==> src/rtl/wb_rr_arbiter.sv <==
// Round-robin arbiter that lets several Wishbone managers share a single
// peripheral bus. Only the granted manager is forwarded to the peripheral.
// Every ownership change is followed by a one-cycle bus gap. A strobe that
// the peripheral leaves unacknowledged for too long is terminated with an
// error acknowledge.
module wb_rr_arbiter #(
    parameter int NUM_MANAGERS = 2,
    parameter int TIMEOUT      = 255
) (
    input  logic                        CLK,
    input  logic                        nRST,
    input  logic [32*NUM_MANAGERS-1:0]  A_ADR_I,
    input  logic [32*NUM_MANAGERS-1:0]  A_DAT_I,
    input  logic [4*NUM_MANAGERS-1:0]   A_SEL_I,
    input  logic [NUM_MANAGERS-1:0]     A_WE_I,
    input  logic [NUM_MANAGERS-1:0]     A_STB_I,
    input  logic [NUM_MANAGERS-1:0]     A_CYC_I,
    output logic [32*NUM_MANAGERS-1:0]  A_DAT_O,
    output logic [NUM_MANAGERS-1:0]     A_ACK_O,
    output logic [NUM_MANAGERS-1:0]     A_ERR_O,
    input  logic [31:0]                 DAT_I,
    input  logic                        ACK_I,
    output logic [31:0]                 ADR_O,
    output logic [31:0]                 DAT_O,
    output logic [3:0]                  SEL_O,
    output logic                        WE_O,
    output logic                        STB_O,
    output logic                        CYC_O,
    output logic [NUM_MANAGERS-1:0]     GNT_O
);

    localparam int          IDX_W    = (NUM_MANAGERS > 1) ? $clog2(NUM_MANAGERS) : 1;
    localparam logic [15:0] TMO      = 16'(TIMEOUT);
    localparam logic [31:0] ERR_DATA = 32'hBADB_BADB;

    typedef enum logic [1:0] {
        IDLE,
        GRANT,
        HOLDOFF
    } state_e;

    state_e                  state_q, state_d;
    logic [NUM_MANAGERS-1:0] gnt_q, gnt_d;
    logic [IDX_W-1:0]        idx_q, idx_d;   // index of the current owner
    logic [IDX_W-1:0]        ptr_q, ptr_d;   // last owner; search starts just above it
    logic [15:0]             cnt_q, cnt_d;   // cycles the current strobe has waited

    logic                    found;
    logic [IDX_W-1:0]        pick_idx;
    logic [IDX_W-1:0]        cand;
    logic                    granted;
    logic                    stb_raw;
    logic                    timeout_hit;

    // Per-manager views of the packed request buses.
    logic [31:0] adr_m [NUM_MANAGERS];
    logic [31:0] dat_m [NUM_MANAGERS];
    logic [3:0]  sel_m [NUM_MANAGERS];

    // Split the packed manager buses into per-manager words.
    always_comb begin : unpack_managers
        for (int m = 0; m < NUM_MANAGERS; m++) begin
            adr_m[m] = A_ADR_I[32*m +: 32];
            dat_m[m] = A_DAT_I[32*m +: 32];
            sel_m[m] = A_SEL_I[4*m +: 4];
        end
    end

    // Search upward from ptr+1 (wrapping) for the first manager holding CYC.
    always_comb begin : pick_next
        // NOTE: every variable written here gets a default before any branch,
        // otherwise paths that skip an assignment infer a latch.
        found    = 1'b0;
        pick_idx = '0;
        cand     = '0;
        for (int i = 1; i <= NUM_MANAGERS; i++) begin
            cand = IDX_W'((int'(ptr_q) + i) % NUM_MANAGERS);
            if (!found && A_CYC_I[cand]) begin
                found    = 1'b1;
                pick_idx = cand;
            end
        end
    end

    assign granted     = (state_q == GRANT);
    assign stb_raw     = granted & A_STB_I[idx_q];
    // Acknowledge wins over the timeout when both land in the same cycle.
    assign timeout_hit = stb_raw & ~ACK_I & (cnt_q == TMO);

    // Next-state, grant, pointer and timeout-counter update.
    always_comb begin : fsm_next
        state_d = state_q;
        gnt_d   = gnt_q;
        idx_d   = idx_q;
        ptr_d   = ptr_q;
        cnt_d   = cnt_q;
        case (state_q)
            IDLE: begin
                if (found) begin
                    state_d = GRANT;
                    idx_d   = pick_idx;
                    gnt_d   = NUM_MANAGERS'(1) << pick_idx;
                    cnt_d   = '0;
                end
            end
            GRANT: begin
                if (!A_CYC_I[idx_q]) begin
                    // Owner released the bus: remember it for fairness and
                    // drop everything for one gap cycle.
                    state_d = HOLDOFF;
                    gnt_d   = '0;
                    ptr_d   = idx_q;
                    cnt_d   = '0;
                end else if (ACK_I || !stb_raw || timeout_hit) begin
                    cnt_d = '0;
                end else if (cnt_q != TMO) begin
                    cnt_d = cnt_q + 16'd1;
                end
            end
            HOLDOFF: state_d = IDLE;
            default: state_d = IDLE;
        endcase
    end

    // Forward the owner to the peripheral and route the response back to it.
    always_comb begin : route_bus
        ADR_O   = '0;
        DAT_O   = '0;
        SEL_O   = '0;
        WE_O    = 1'b0;
        STB_O   = 1'b0;
        CYC_O   = 1'b0;
        A_DAT_O = '0;
        A_ACK_O = '0;
        A_ERR_O = '0;
        if (granted) begin
            ADR_O = adr_m[idx_q];
            DAT_O = dat_m[idx_q];
            SEL_O = sel_m[idx_q];
            WE_O  = A_WE_I[idx_q];
            STB_O = stb_raw & ~timeout_hit;
            CYC_O = A_CYC_I[idx_q];
        end
        // gnt_q is one-hot only while in GRANT, so IDLE and HOLDOFF hide ACK_I.
        for (int m = 0; m < NUM_MANAGERS; m++) begin
            if (gnt_q[m]) begin
                A_ACK_O[m]          = ACK_I | timeout_hit;
                A_ERR_O[m]          = timeout_hit;
                A_DAT_O[32*m +: 32] = timeout_hit ? ERR_DATA : DAT_I;
            end
        end
    end

    assign GNT_O = gnt_q;

    // State registers; reset parks the pointer on the last manager so that
    // manager 0 wins the first arbitration.
    always_ff @(posedge CLK or negedge nRST) begin
        if (!nRST) begin
            state_q <= IDLE;
            gnt_q   <= '0;
            idx_q   <= '0;
            ptr_q   <= IDX_W'(NUM_MANAGERS - 1);
            cnt_q   <= '0;
        end else begin
            // NOTE: non-blocking assignments so every flop samples the
            // pre-edge values regardless of statement order.
            state_q <= state_d;
            gnt_q   <= gnt_d;
            idx_q   <= idx_d;
            ptr_q   <= ptr_d;
            cnt_q   <= cnt_d;
        end
    end

endmodule

==> config.mk <==
export PLATFORM = ihp-sg13g2
export DESIGN_NAME = wb_rr_arbiter
export DESIGN_NICKNAME = d
export VERILOG_FILES = /design/src/rtl/wb_rr_arbiter.sv
export SDC_FILE = /design/constraint.sdc
export NUM_CORES = 1
export LEC_CHECK = 0
export ABC_AREA = 1
export BUFFER_PORTS_ARGS = -buffer_cell sg13g2_buf_2
export CAP_MARGIN = 5
export CORE_MARGIN = 22
export CORE_UTILIZATION = 39
export DETAILED_ROUTE_END_ITERATION = 10
export MAX_ROUTING_LAYER = Metal4
export PLACE_DENSITY = 0.9
export SKIP_CTS_REPAIR_TIMING = 1
export SLEW_MARGIN = 10
export SYNTH_ARGS = -nofsm -noshare
export SYNTH_HDL_FRONTEND = slang
export SYNTH_SLANG_ARGS = --single-unit
==> constraint.sdc <==
create_clock -name CLK -period 1.6 [get_ports CLK]
set_clock_uncertainty 0.05 [all_clocks]
set_input_delay 0.16 -clock CLK [delete_from_list [all_inputs] [get_ports CLK]]
set_output_delay 0.16 -clock CLK [all_outputs]
set_load 0.02 [all_outputs]
==> metrics.md, run 1 <==
| Metric | Value |
|---|---|
| Outcome | `completed` |
| Layout Utilization | `approximately three quarters` |
| Clk slew on worst S/H paths | `0.05 ns` |
| Period utilization | `between 90% and 100%` |
| Post-Layout Cell Count | `between 800 and 900` |
| Yosys top cell by area | `nand2_1` |
| WL Metal2 | `roughly 12 mm` |
| Routability cong. | `0.901` |
| Commonest cells after routing, fill and taps aside | `buf_2 (310), nand2_1 (156), a21oi_1 (96)` |
| Worst-Margin Slew | `0.315 ns` |
| Max-fanout violation count | `0` |
| Final net count | `about 1000` |
| Overall Power | `slightly below 5 mW` |
| Most common cell after layout, fill and taps aside | `buf_2` |
| RSZ-0062 raised after global routing | `true` |
| Cells after synthesis | `approximately 480` |
| Num Clock Sinks | `22` |
| Peak VDD IR | `~11000 µV` |
| XOR/XNOR Fraction of Synth Area | `0%` |
| Via count | `around 4800` |
| CTS tree | `done` |
| Vias in the first global route | `approximately 4300` |
| IO Count | `~320` |
| Distinct cells, synth | `24` |
| Core area | `roughly 12000 µm²` |
| Die Ht | `roughly 160 µm` |
| DRT Pass-1 Iters | `5` |
| # diodes | `0` |
| Placed cells | `822` |
| Wire length on Metal3 | `roughly 12 mm` |
| CTS buffer count | `5` |
| Final Hold Fails | `0` |
| Initial Util | `roughly 40%` |
| Setup WS pre-CTS | `between 0.08 and 0.09 ns` |
| Post-synthesis sequential area ratio | `around 22%` |
| Worst Path Arrival | `between 1 and 1.5 ns` |
| Final WS setup | `about 0.00027 ns` |
| Drc violations | `0` |
| Share of cells above drive strength 1 | `about 49%` |
| Worst min path class | `in -> async` |
| Crit Path Class | `reg -> out` |
| WP data required | `roughly 1.4 ns` |
| Dominant cells by area after synthesis | `nand2_1 (24%), dfrbpq_1 (22%), a21oi_1 (22%)` |
| DR iter-0 viols | `between 300 and 400` |
| Lkg Pwr | `roughly 300 nW` |
| Wirelength per Cell | `31.0 µm` |
| Number of antenna violations at the first check in global routing | `0` |
| Maximum clock frequency | `roughly 0.63 GHz` |
| CP Max Fanout | `7` |
| Cell Chain, Critical Path | `nand2_2 -> nor2_2 -> nand3_1 -> inv_2 -> nand3_1 -> nor2_2 -> inv_4 -> buf_16 -> buf_16 -> a21oi_2 -> buf_8` |
| # rows | `29` |
| Placed wire-length estimate | `20.5 mm` |
| PwrDens | `approximately 550 nW/µm²` |
| Final Max Slew Viols | `0` |
| CP Capture Type | `primary output` |
| Maximum number of pins on one net before global-route repair | `9` |
| Simple-gate area share of the yosys netlist | `between 30% and 40%` |
| Compound-cell area share of the yosys netlist | `about 26%` |
| GRT Residual Overflow | `0` |
| Worst path bufs/invs | `5` |
| Die X | `155 µm` |
| Total of max-cap violations | `0` |
| Final setup fails | `0` |
| Register bit total from synthesis | `22` |
| Die area | `roughly 24000 µm²` |
| Synthesized cell area | `between 4000 and 5000 µm²` |
| Syn. warnings | `1` |
| Root Driver | `buf_4` |
| Final worst path period need | `1.60 ns` |
| Synth-to-Final Area Change | `86.4%` |
| Skew-Pair Late Insertion Delay | `0.19 ns` |
| Main combinational cell family by area after synthesis | `simple AND/OR/NAND/NOR gates` |
| Post-synth top area share | `23.9%` |
| Overall Global Routing Usage | `17.0%` |
| Post-synthesis mux area share | `0%` |
| Ys flop type | `dfrbpq_1` |
| Via/cell ratio | `5.66` |
| Max clock buf depth | `2` |
| Top Family by Delay on Critical Path | `simple AND/OR/NAND/NOR gates` |
| Taps Inserted | `0` |
| DRT antenna net count | `0` |
| # H-tree levels | `2` |
| Synthesized area per cell | `around 10 µm²` |
| Port buffer count | `about 320` |
| Worst slew margin | `between 80 and 90%` |
| First-pass GRT wire length | `~32 mm` |
| Routed wire length | `around 26 mm` |
| Worst setup SP type | `flop` |
| Metal4 WL post-DR | `between 2 and 2.5 mm` |
| Worst path slowest cell | `dfrbpq_2` |
| Syn_nets | `between 600 and 700` |
| CP peak stage delay | `~0.2 ns` |
[cell type report]
cell class | count | area, µm²
clock inverter | 2 | 10.9
clock buffer | 5 | 72.6
timing repair buffer | 392 | 4210
sequential | 22 | 1090
multi-input combinational | 369 | 3290
fill | 535 | 3160
inverter | 54 | 314
[synth_stat cells (2+ instances only)]
library cell and count:
nand2_1 159, a21oi_1 115, inv_1 49, nor3_1 29, buf_1 27, nor2_1 23, dfrbpq_1 22, a21oi_2 8
o21ai_1 8, buf_2 5, nand3_1 5, nor2_2 4, nor2b_1 4, buf_8 3, inv_2 3, nand2_2 3
nor4_1 3, and2_1 2, buf_4 2, inv_4 2, nand2b_1 2, nor2b_2 2
[per-layer routing]
metal	track usage [%]	vias up	part of all wire [%]
Metal1	-	2288	-
Metal2	28.5	2175	46
Metal4	0.461	0	8.7
Metal5	-	-	0
Metal3	20.8	312	45
[where the power goes]
| group | internal (mW) | switching [mW] | total, mW |
|---|---|---|---|
| Sequential | 0.876 | 0.0459 | 0.922 |
| Clock | 0.119 | 0.123 | 0.242 |
| Combinational | 1.39 | 2.42 | 3.81 |
| Total | 2.38 | 2.59 | 4.97 |
[through the flow]
step                      area (µm²)  hold slack [ns]  TNS (ns)
after global placement          7820            0.241         0
final                           8990            0.128         0
after floorplan                 4830            0.207         0
after CTS                       7900            0.125     -3.79
after detailed placement        7820            0.253         0
after global routing            8990            0.128     -5.43
[flip-flops by register name, indices dropped and copies added, names as in the netlist]
register and cells:
ptr_q 1, GNT_O 2, idx_q 1, cnt_q 16, state_q 2
[cells by family (layout without fill, tap and decap cells)]
logic type      after synthesis  in the layout
buf+inv                      91            453
flops                        22             22
simple gates                238            238
compound gates              131            131
[path summary, 6_finish.rpt]
kind	start	endpoint	slack, ns	cells past startpoint
setup / recovery	cnt_q[2]$_DFFE_PN0P_	A_DAT_O[31]	0.0003	11
hold / removal	nRST	cnt_q[14]$_DFFE_PN0P_	0.13	1
setup reg to reg	state_q[1]$_DFFE_PN0P_	cnt_q[4]$_DFFE_PN0P_	0.13	10
hold reg to reg	ptr_q$_DFFE_PN1P_	ptr_q$_DFFE_PN1P_	0.27	2
max in group asynchronous	nRST	ptr_q$_DFFE_PN1P_	1.10	2
min in group CLK	A_CYC_I[1]	GNT_O[0]$_DFFE_PN0P_	0.19	4
No activity file was read; power rests on OpenSTA's default activity.
==> run 2: changes to the inputs <==
--- a/config.mk
+++ b/config.mk
@@ -5,14 +5,13 @@
 export SDC_FILE = /design/constraint.sdc
 export NUM_CORES = 1
 export LEC_CHECK = 0
-export ABC_AREA = 1
 export BUFFER_PORTS_ARGS = -buffer_cell sg13g2_buf_2
 export CAP_MARGIN = 5
 export CORE_MARGIN = 22
-export CORE_UTILIZATION = 39
+export CORE_UTILIZATION = 41
 export DETAILED_ROUTE_END_ITERATION = 10
 export MAX_ROUTING_LAYER = Metal4
-export PLACE_DENSITY = 0.9
+export PLACE_DENSITY = 0.91
 export SKIP_CTS_REPAIR_TIMING = 1
 export SLEW_MARGIN = 10
 export SYNTH_ARGS = -nofsm -noshare
==> run 2 against run 1 <==
  * The run now ends with negative setup slack unresolved
  * Fmax decreased by 5.8%
  * Largest cell class unchanged
  * Hold slack got worse by 0.012 ns
  * Die area increased by 4.2%
  * Flip-flop and latch count unchanged
==> metrics.md, run 2 <==
| Metric | Value |
|---|---|
| Simple-gate area share of the yosys netlist | `48.2% (+9.5 points)` |
| Flop2flop setup slack | `0.14 ns (about the same)` |
| R2r worst-path depth | `7 (-3)` |
| # diodes | `0 (unchanged)` |
| GRT Residual Overflow | `0 (unchanged)` |
| Post-synthesis mux area share | `1.01% (+1.0 points)` |
| Overall Global Routing Usage | `16.0% (-1.0 points)` |
| Hold Path Origin | `A_CYC_I[1]` |
| Peak VDD IR | `13300 µV (+23%)` |
| Largest Register | `cnt_q` |
| Compound-cell area share of the yosys netlist | `18.7% (-6.8 points)` |
| Max-fanout violation count | `0 (unchanged)` |
| Period utilization | `106% (+6.1 points)` |
| Synth-to-Final Area Change | `63.8%` |
| Metal4 WL post-DR | `714 µm (-69%)` |
| DR iter-0 viols | `278 (-22%)` |
| CP Capture Type | `primary output` |
| WHS Endpoint | `state_q[0]$_DFFE_PN0P_` |
| Routed wire length | `23.3 mm (-11%)` |
| Initial Util | `41.5% (+1.8 points)` |
| Cells after synthesis | `487 (+1.0%)` |
| Post-synthesis sequential area ratio | `20.1% (-2.3 points)` |
| Crit Path Class | `reg -> out` |
| Worst Path Arrival | `1.49 ns (+0.10 ns)` |
| Max clock buf depth | `2 (unchanged)` |
| # rows | `30 (+3.4%)` |
| WL Metal2 | `11.3 mm (-5.5%)` |
| Die X | `158 µm (+2.1%)` |
| Failing checks | `negative setup slack` |
| Main combinational cell family by area after synthesis | `simple AND/OR/NAND/NOR gates` |
| Setup WS pre-CTS | `0.0840 ns (+0.00329 ns)` |
| Routability cong. | `0.874 (-3.0%)` |
| Die area | `25100 µm² (+4.2%)` |
| Most common cell after layout, fill and taps aside | `buf_2` |
| CP Max Fanout | `6 (-1)` |
| Critical R2R Launch | `cnt_q[7]$_DFFE_PN0P_` |
| Dominant cells by area after synthesis | `nand2_1 (20%), dfrbpq_1 (20%), a21oi_1 (13%)` |
| Taps Inserted | `0 (unchanged)` |
| Via count | `4473 (-6.3%)` |
| Final setup fails | `56 (+56)` |
| Core area | `13000 µm² (+6.6%)` |
| Worst setup SP type | `flop` |
| Vias in the first global route | `4203 (-2.1%)` |
| Lkg Pwr | `333 nW (+14%)` |
| Total of max-cap violations | `0 (unchanged)` |
| DRT antenna net count | `0 (unchanged)` |
| Via/cell ratio | `5.29 (-6.5%)` |
| Final net count | `1023 (+0.20%)` |
| RSZ-0062 raised after global routing | `true` |
| Yosys top cell by area | `nand2_1` |
| Synthesized area per cell | `11.0 µm² (+10%)` |
| Synthesized cell area | `5370 µm² (+11%)` |
| Placed wire-length estimate | `19.9 mm (-3.1%)` |
| Wire length on Metal3 | `11.2 mm (-5.4%)` |
| DRT Pass-1 Iters | `4 (-1)` |
| Outcome | `complete, but fails checks` |
| Skew-Pair Late Insertion Delay | `0.19 ns (about the same)` |
| Die Ht | `158 µm (+2.1%)` |
| IO Count | `318 (unchanged)` |
| Worst-Margin Slew | `0.227 ns (-0.0883 ns)` |
| Maximum number of pins on one net before global-route repair | `9 (unchanged)` |
| CTS buffer count | `5 (unchanged)` |
| Worst slew margin | `90.9% (+3.5 points)` |
| WP data required | `1.39 ns (about the same)` |
| Register bit total from synthesis | `22 (unchanged)` |
| # H-tree levels | `2 (unchanged)` |
| Distinct cells, synth | `29 (+21%)` |
| FF-to-FF End | `cnt_q[3]$_DFFE_PN0P_` |
| Max FFs per register | `16 (unchanged)` |
| Worst min path class | `in -> reg` |
| Syn_nets | `664 (+0.76%)` |
| Share of cells above drive strength 1 | `43.6% (-5.8 points)` |
| Post-synth top area share | `20.3% (-3.7 points)` |
| Num Clock Sinks | `22 (unchanged)` |
| Hold depth | `3` |
| Wirelength per Cell | `27.5 µm (-11%)` |
| Max Used Layer | `Metal4` |
| First-pass GRT wire length | `32.2 mm (about the same)` |
| Syn. warnings | `1 (unchanged)` |
| XOR/XNOR Fraction of Synth Area | `0% (unchanged)` |
| Drc violations | `0 (unchanged)` |
| Clk slew on worst S/H paths | `0.04 ns (about the same)` |
| CTS tree | `done` |
| Final worst path period need | `1.70 ns (+0.0982 ns)` |
| Ys flop type | `dfrbpq_1` |
| Commonest cells after routing, fill and taps aside | `buf_2 (302), nand2_1 (150), a21oi_1 (77)` |
| Root Driver | `buf_4` |
| Final Hold Fails | `0 (unchanged)` |
| Port buffer count | `317 (unchanged)` |
| Final WS setup | `-0.0980 ns (-0.0982 ns)` |
| Top-count cell post-synth | `nand2_1` |
| Synth top cells by count | `nand2_1 (150), a21oi_1 (77), nor2b_1 (45)` |
| Number of antenna violations at the first check in global routing | `0 (unchanged)` |
| Overall Power | `4.90 mW (-1.6%)` |
| PwrDens | `556 nW/µm² (+0.58%)` |
| Maximum clock frequency | `0.589 GHz (-5.8%)` |
| Final Max Slew Viols | `0 (unchanged)` |
run 2: changes by cell type after synthesis, moves of 8 or more:
| cell | previous run | this run |
|---|---|---|
| a21oi_2 | 8 | 0 |
| o21ai_1 | 8 | 20 |
| inv_1 | 49 | 9 |
| nor2_2 | 4 | 18 |
| nor2b_1 | 4 | 45 |
| a21oi_1 | 115 | 77 |
| nand2_1 | 159 | 150 |
| a21o_1 | 0 | 9 |
| and2_1 | 2 | 25 |
| nor3_1 | 29 | 8 |
run 2: how the worst max path moves through the flow:
stage | endpoint | startpoint | slack (ns)
detailed placement | A_DAT_O[37] | cnt_q[11]$_DFFE_PN0P_ | 0.08
finish | A_DAT_O[34] | cnt_q[7]$_DFFE_PN0P_ | -0.1
CTS | A_DAT_O[37] | cnt_q[7]$_DFFE_PN0P_ | -0.14
floorplan | A_DAT_O[20] | cnt_q[0]$_DFFE_PN0P_ | 0.20
global route | A_DAT_O[56] | cnt_q[7]$_DFFE_PN0P_ | -0.17
global placement | A_DAT_O[56] | cnt_q[11]$_DFFE_PN0P_ | 0.14
run 2: kinds of logic (layout without fill, tap and decap cells):
family                 Yosys count  after routing
buffers and inverters           54            413
AND/OR/NAND/NOR                301            301
flip-flops                      22             22
multiplexers                     3              3
AO/OA/AOI/OAI                  107            107
run 2: per-layer routing:
| metal | up-vias | global-route usage, % |
|---|---|---|
| Metal5 | - | - |
| Metal4 | 0 | 0 |
| Metal3 | 137 | 19.9 |
| Metal2 | 2026 | 26.8 |
| Metal1 | 2310 | - |
run 2: final cells by class:
type | instances | area, µm²
multi-input cells | 411 | 3670
fillers | 688 | 4150
inverters | 9 | 49.0
clock inverters | 2 | 10.9
clock buffers | 5 | 72.6
flip-flops and latches | 22 | 1080
repair buffers | 397 | 3920
run 2: report_power, final:
part	internal (mW)	switching, mW	total (mW)
combinational	1.53	2.22	3.75
clock	0.119	0.123	0.243
sequential	0.850	0.0563	0.907
run 2: critical path, cell delays in order (launching register included):
cell,delay (ns)
dfrbpq_1,0.24
nand4_1,0.18
nor4_2,0.17
and4_2,0.25
buf_8,0.11
nor2b_2,0.06
buf_8,0.09
and2_1,0.09
buf_8,0.09
run 2: per-stage QoR:
| step | std cells | hold slack, ns | instance area, µm² | utilization, % | setup TNS, ns |
|---|---|---|---|---|---|
| 3_5_place_dp | 829 | 0.254 | 8200 | 63.3 | 0 |
| 2_1_floorplan | 487 | 0.207 | 5370 | - | 0 |
| 5_1_grt | 846 | 0.119 | 8800 | 67.9 | -7.02 |
| 4_1_cts | 836 | 0.111 | 8280 | 63.9 | -5.01 |
| 6_report | 846 | 0.116 | 8800 | 67.9 | -1.87 |
| 3_3_place_gp | 829 | 0.248 | 8200 | 63.3 | 0 |
==> run 3: changes to the inputs <==
--- a/config.mk
+++ b/config.mk
@@ -8,10 +8,10 @@
 export BUFFER_PORTS_ARGS = -buffer_cell sg13g2_buf_2
 export CAP_MARGIN = 5
 export CORE_MARGIN = 22
-export CORE_UTILIZATION = 41
+export CORE_UTILIZATION = 44
 export DETAILED_ROUTE_END_ITERATION = 10
 export MAX_ROUTING_LAYER = Metal4
-export PLACE_DENSITY = 0.91
+export PLACE_DENSITY = 0.95
 export SKIP_CTS_REPAIR_TIMING = 1
 export SLEW_MARGIN = 10
 export SYNTH_ARGS = -nofsm -noshare
==> constraint.sdc (replaced) <==
create_clock -name CLK -period 2.1 [get_ports CLK]
set_clock_uncertainty 0.05 [all_clocks]
set_input_delay 0.21 -clock CLK [delete_from_list [all_inputs] [get_ports CLK]]
set_output_delay 0.21 -clock CLK [all_outputs]
set_load 0.02 [all_outputs]
==> run 3 against run 2 <==
  * The run now ends clean
  * Core utilization decreased by 0.52 points
  * Routed wire length increased by 2.2%
  * Critical path type unchanged
  * Worst setup slack improved by 0.24 ns
  * Final cell count decreased by 2.6%
  * Die area decreased by 5.0%
  * Non-clock buffer count decreased by 22
  * Cell area decreased by 7.3%
  * Critical path depth unchanged
  * Combinational power decreased by 28%
  * Register-to-register slack improved by 0.33 ns
==> metrics.md, run 3 (synthesized netlist as in run 2, its figures left out) <==
| Metric | Value |
|---|---|
| GRT Residual Overflow | `0 (unchanged)` |
| CP endpoint | `A_DAT_O[42]` |
| Top Family by Delay on Critical Path | `simple AND/OR/NAND/NOR gates` |
| Final net count | `1001 (-2.2%)` |
| Share of cells above drive strength 1 | `42.6% (-1.0 points)` |
| CP peak stage delay | `0.29 ns (+0.04 ns)` |
| Worst slew margin | `88.2% (-2.7 points)` |
| Critical R2R Launch | `cnt_q[1]$_DFFE_PN0P_` |
| Vias in the first global route | `4363 (+3.8%)` |
| Via/cell ratio | `5.71 (+8.0%)` |
| Layout Utilization | `67.4% (-0.52 points)` |
| Most common cell after layout, fill and taps aside | `buf_2` |
| R2r worst-path depth | `7 (unchanged)` |
| Maximum number of pins on one net before global-route repair | `9 (unchanged)` |
| Peak VDD IR | `13500 µV (+1.5%)` |
| Root Driver | `buf_4` |
| Drc violations | `0 (unchanged)` |
| FF-to-FF End | `cnt_q[10]$_DFFE_PN0P_` |
| Final setup fails | `0 (-100%)` |
| Flop2flop setup slack | `0.47 ns (+0.33 ns)` |
| Cell Chain, Critical Path | `nand4_1 -> nor4_2 -> and4_2 -> buf_1 -> nor2b_2 -> buf_1 -> and2_1 -> buf_2` |
| IO Count | `318 (unchanged)` |
| Die area | `23900 µm² (-5.0%)` |
| Number of cells on the critical path | `8 (unchanged)` |
| DR iter-0 viols | `374 (+35%)` |
| First-pass GRT wire length | `33.7 mm (+4.6%)` |
| Worst Path Arrival | `1.69 ns (+0.20 ns)` |
| # H-tree levels | `2 (unchanged)` |
| Max FFs per register | `16 (unchanged)` |
| # diodes | `0 (unchanged)` |
| Maximum clock frequency | `around 0.51 GHz` |
| Skew-Pair Late Insertion Delay | `0.19 ns (about the same)` |
| Worst setup SP type | `flop` |
| # rows | `29 (-3.3%)` |
| Worst path slowest cell | `and4_2` |
| Sequential cell area | `1080 µm² (-0.17%)` |
| TNS Setup | `0 ns (+1.87 ns)` |
| Largest Register | `cnt_q` |
| Period utilization | `between 90 and 100%` |
| CTS buffer count | `5 (unchanged)` |
| Taps Inserted | `0 (unchanged)` |
| Clk slew on worst S/H paths | `0.04 ns (about the same)` |
| Outcome | `completed` |
| Final Hold Fails | `0 (unchanged)` |
| PwrDens | `439 nW/µm² (-21%)` |
| Crit Path Class | `reg -> out` |
| Number of antenna violations at the first check in global routing | `0 (unchanged)` |
| RSZ-0062 raised after global routing | `false` |
| Worst path bufs/invs | `3 (unchanged)` |
| Most common cell on crit path | `buf_1` |
| Final Max Slew Viols | `0 (unchanged)` |
| Fillers | `640 (-7.0%)` |
| Max-fanout violation count | `0 (unchanged)` |
| CP Capture Type | `primary output` |
| Via count | `4705 (+5.2%)` |
| Worst min path class | `in -> reg` |
| Num Clock Sinks | `22 (unchanged)` |
| Final worst path period need | `1.95 ns` |
| Crit path launch | `cnt_q[1]$_DFFE_PN0P_` |
| Core area | `12100 µm² (-6.6%)` |
| Routed wire length | `23.8 mm (+2.2%)` |
| Overall Global Routing Usage | `17.9% (+1.9 points)` |
| Routability cong. | `0.908 (+3.9%)` |
| Commonest cells after routing, fill and taps aside | `buf_2 (318), nand2_1 (150), a21oi_1 (77)` |
| Die Ht | `155 µm (-2.5%)` |
| CTS tree | `done` |
| WP data required | `1.84 ns (+0.45 ns)` |
| Placed wire-length estimate | `21.2 mm (+6.6%)` |
| CP Max Fanout | `8 (+2)` |
| Initial Util | `44.4% (+2.9 points)` |
| DRT Pass-1 Iters | `5 (+1)` |
| Area of the multi-input gates | `3650 µm² (-0.49%)` |
| Worst-Margin Slew | `0.295 ns (+0.0682 ns)` |
| Max clock buf depth | `2 (unchanged)` |
| Wirelength per Cell | `28.9 µm (+4.9%)` |
| DRT antenna net count | `0 (unchanged)` |
| Synth-to-Final Area Change | `51.8%` |
| Die X | `155 µm (-2.5%)` |
| Port buffer count | `317 (unchanged)` |
| Lkg Pwr | `306 nW (-8.2%)` |
| Total of max-cap violations | `0 (unchanged)` |
run 3: routing by layer:
| layer | global-route usage, % | wire length, µm | vias up |
|---|---|---|---|
| Metal5 | - | 0 | - |
| Metal4 | 0.290 | 1760 | 0 |
| Metal3 | 20.2 | 11200 | 279 |
| Metal2 | 32.4 | 10800 | 2157 |
| Metal1 | - | - | 2269 |
run 3: worst min path at each step:
stage                                 start                     end  slack [ns]  depth (start not counted)
after global placement    ptr_q$_DFFE_PN1P_       ptr_q$_DFFE_PN1P_        0.24                          2
after global routing             A_CYC_I[1]  state_q[0]$_DFFE_PN0P_        0.17                          3
after floorplan           ptr_q$_DFFE_PN1P_       ptr_q$_DFFE_PN1P_        0.23                          2
after CTS                        A_CYC_I[1]  state_q[0]$_DFFE_PN0P_        0.16                          3
final                            A_CYC_I[1]  state_q[0]$_DFFE_PN0P_        0.17                          3
after detailed placement  ptr_q$_DFFE_PN1P_       ptr_q$_DFFE_PN1P_        0.25                          2
run 3: worst reg2reg max path: cells and delay by family, from the launching register on:
kind                   cells  stage delay, ns
buffers and inverters      2            0.35
AND/OR/NAND/NOR            3            0.59
AO/OA/AOI/OAI              2            0.27
flip-flops                 1            0.26
run 3: area by class of cell:
cell class                      instances  area share (%)
Multi-Input combinational cell        411            44.7
Timing Repair Buffer                  375            40.4
Sequential cell                        22            13.2
Clock buffer                            5           0.889
Inverter                                9           0.600
Clock inverter                          2           0.133
run 3: per-stage QoR:
| step | setup WS, ns | hold WS (ns) | power, mW | area, µm² | cells |
|---|---|---|---|---|---|
| after floorplan | 0.649 | 0.231 | 2.35 | 5370 | 487 |
| after global placement | 0.412 | 0.245 | 3.29 | 8070 | 816 |
| after detailed placement | 0.308 | 0.253 | 3.38 | 8070 | 816 |
| after CTS | 0.0862 | 0.163 | 3.57 | 8150 | 823 |
| after global routing | 0.0413 | 0.171 | 3.80 | 8160 | 824 |
| final | 0.145 | 0.166 | 3.58 | 8160 | 824 |
run 3: where the power goes:
part | switching, mW | internal [mW] | total [mW]
clock | 0.0942 | 0.0906 | 0.185
combinational | 1.68 | 1.02 | 2.70
sequential | 0.0469 | 0.648 | 0.695
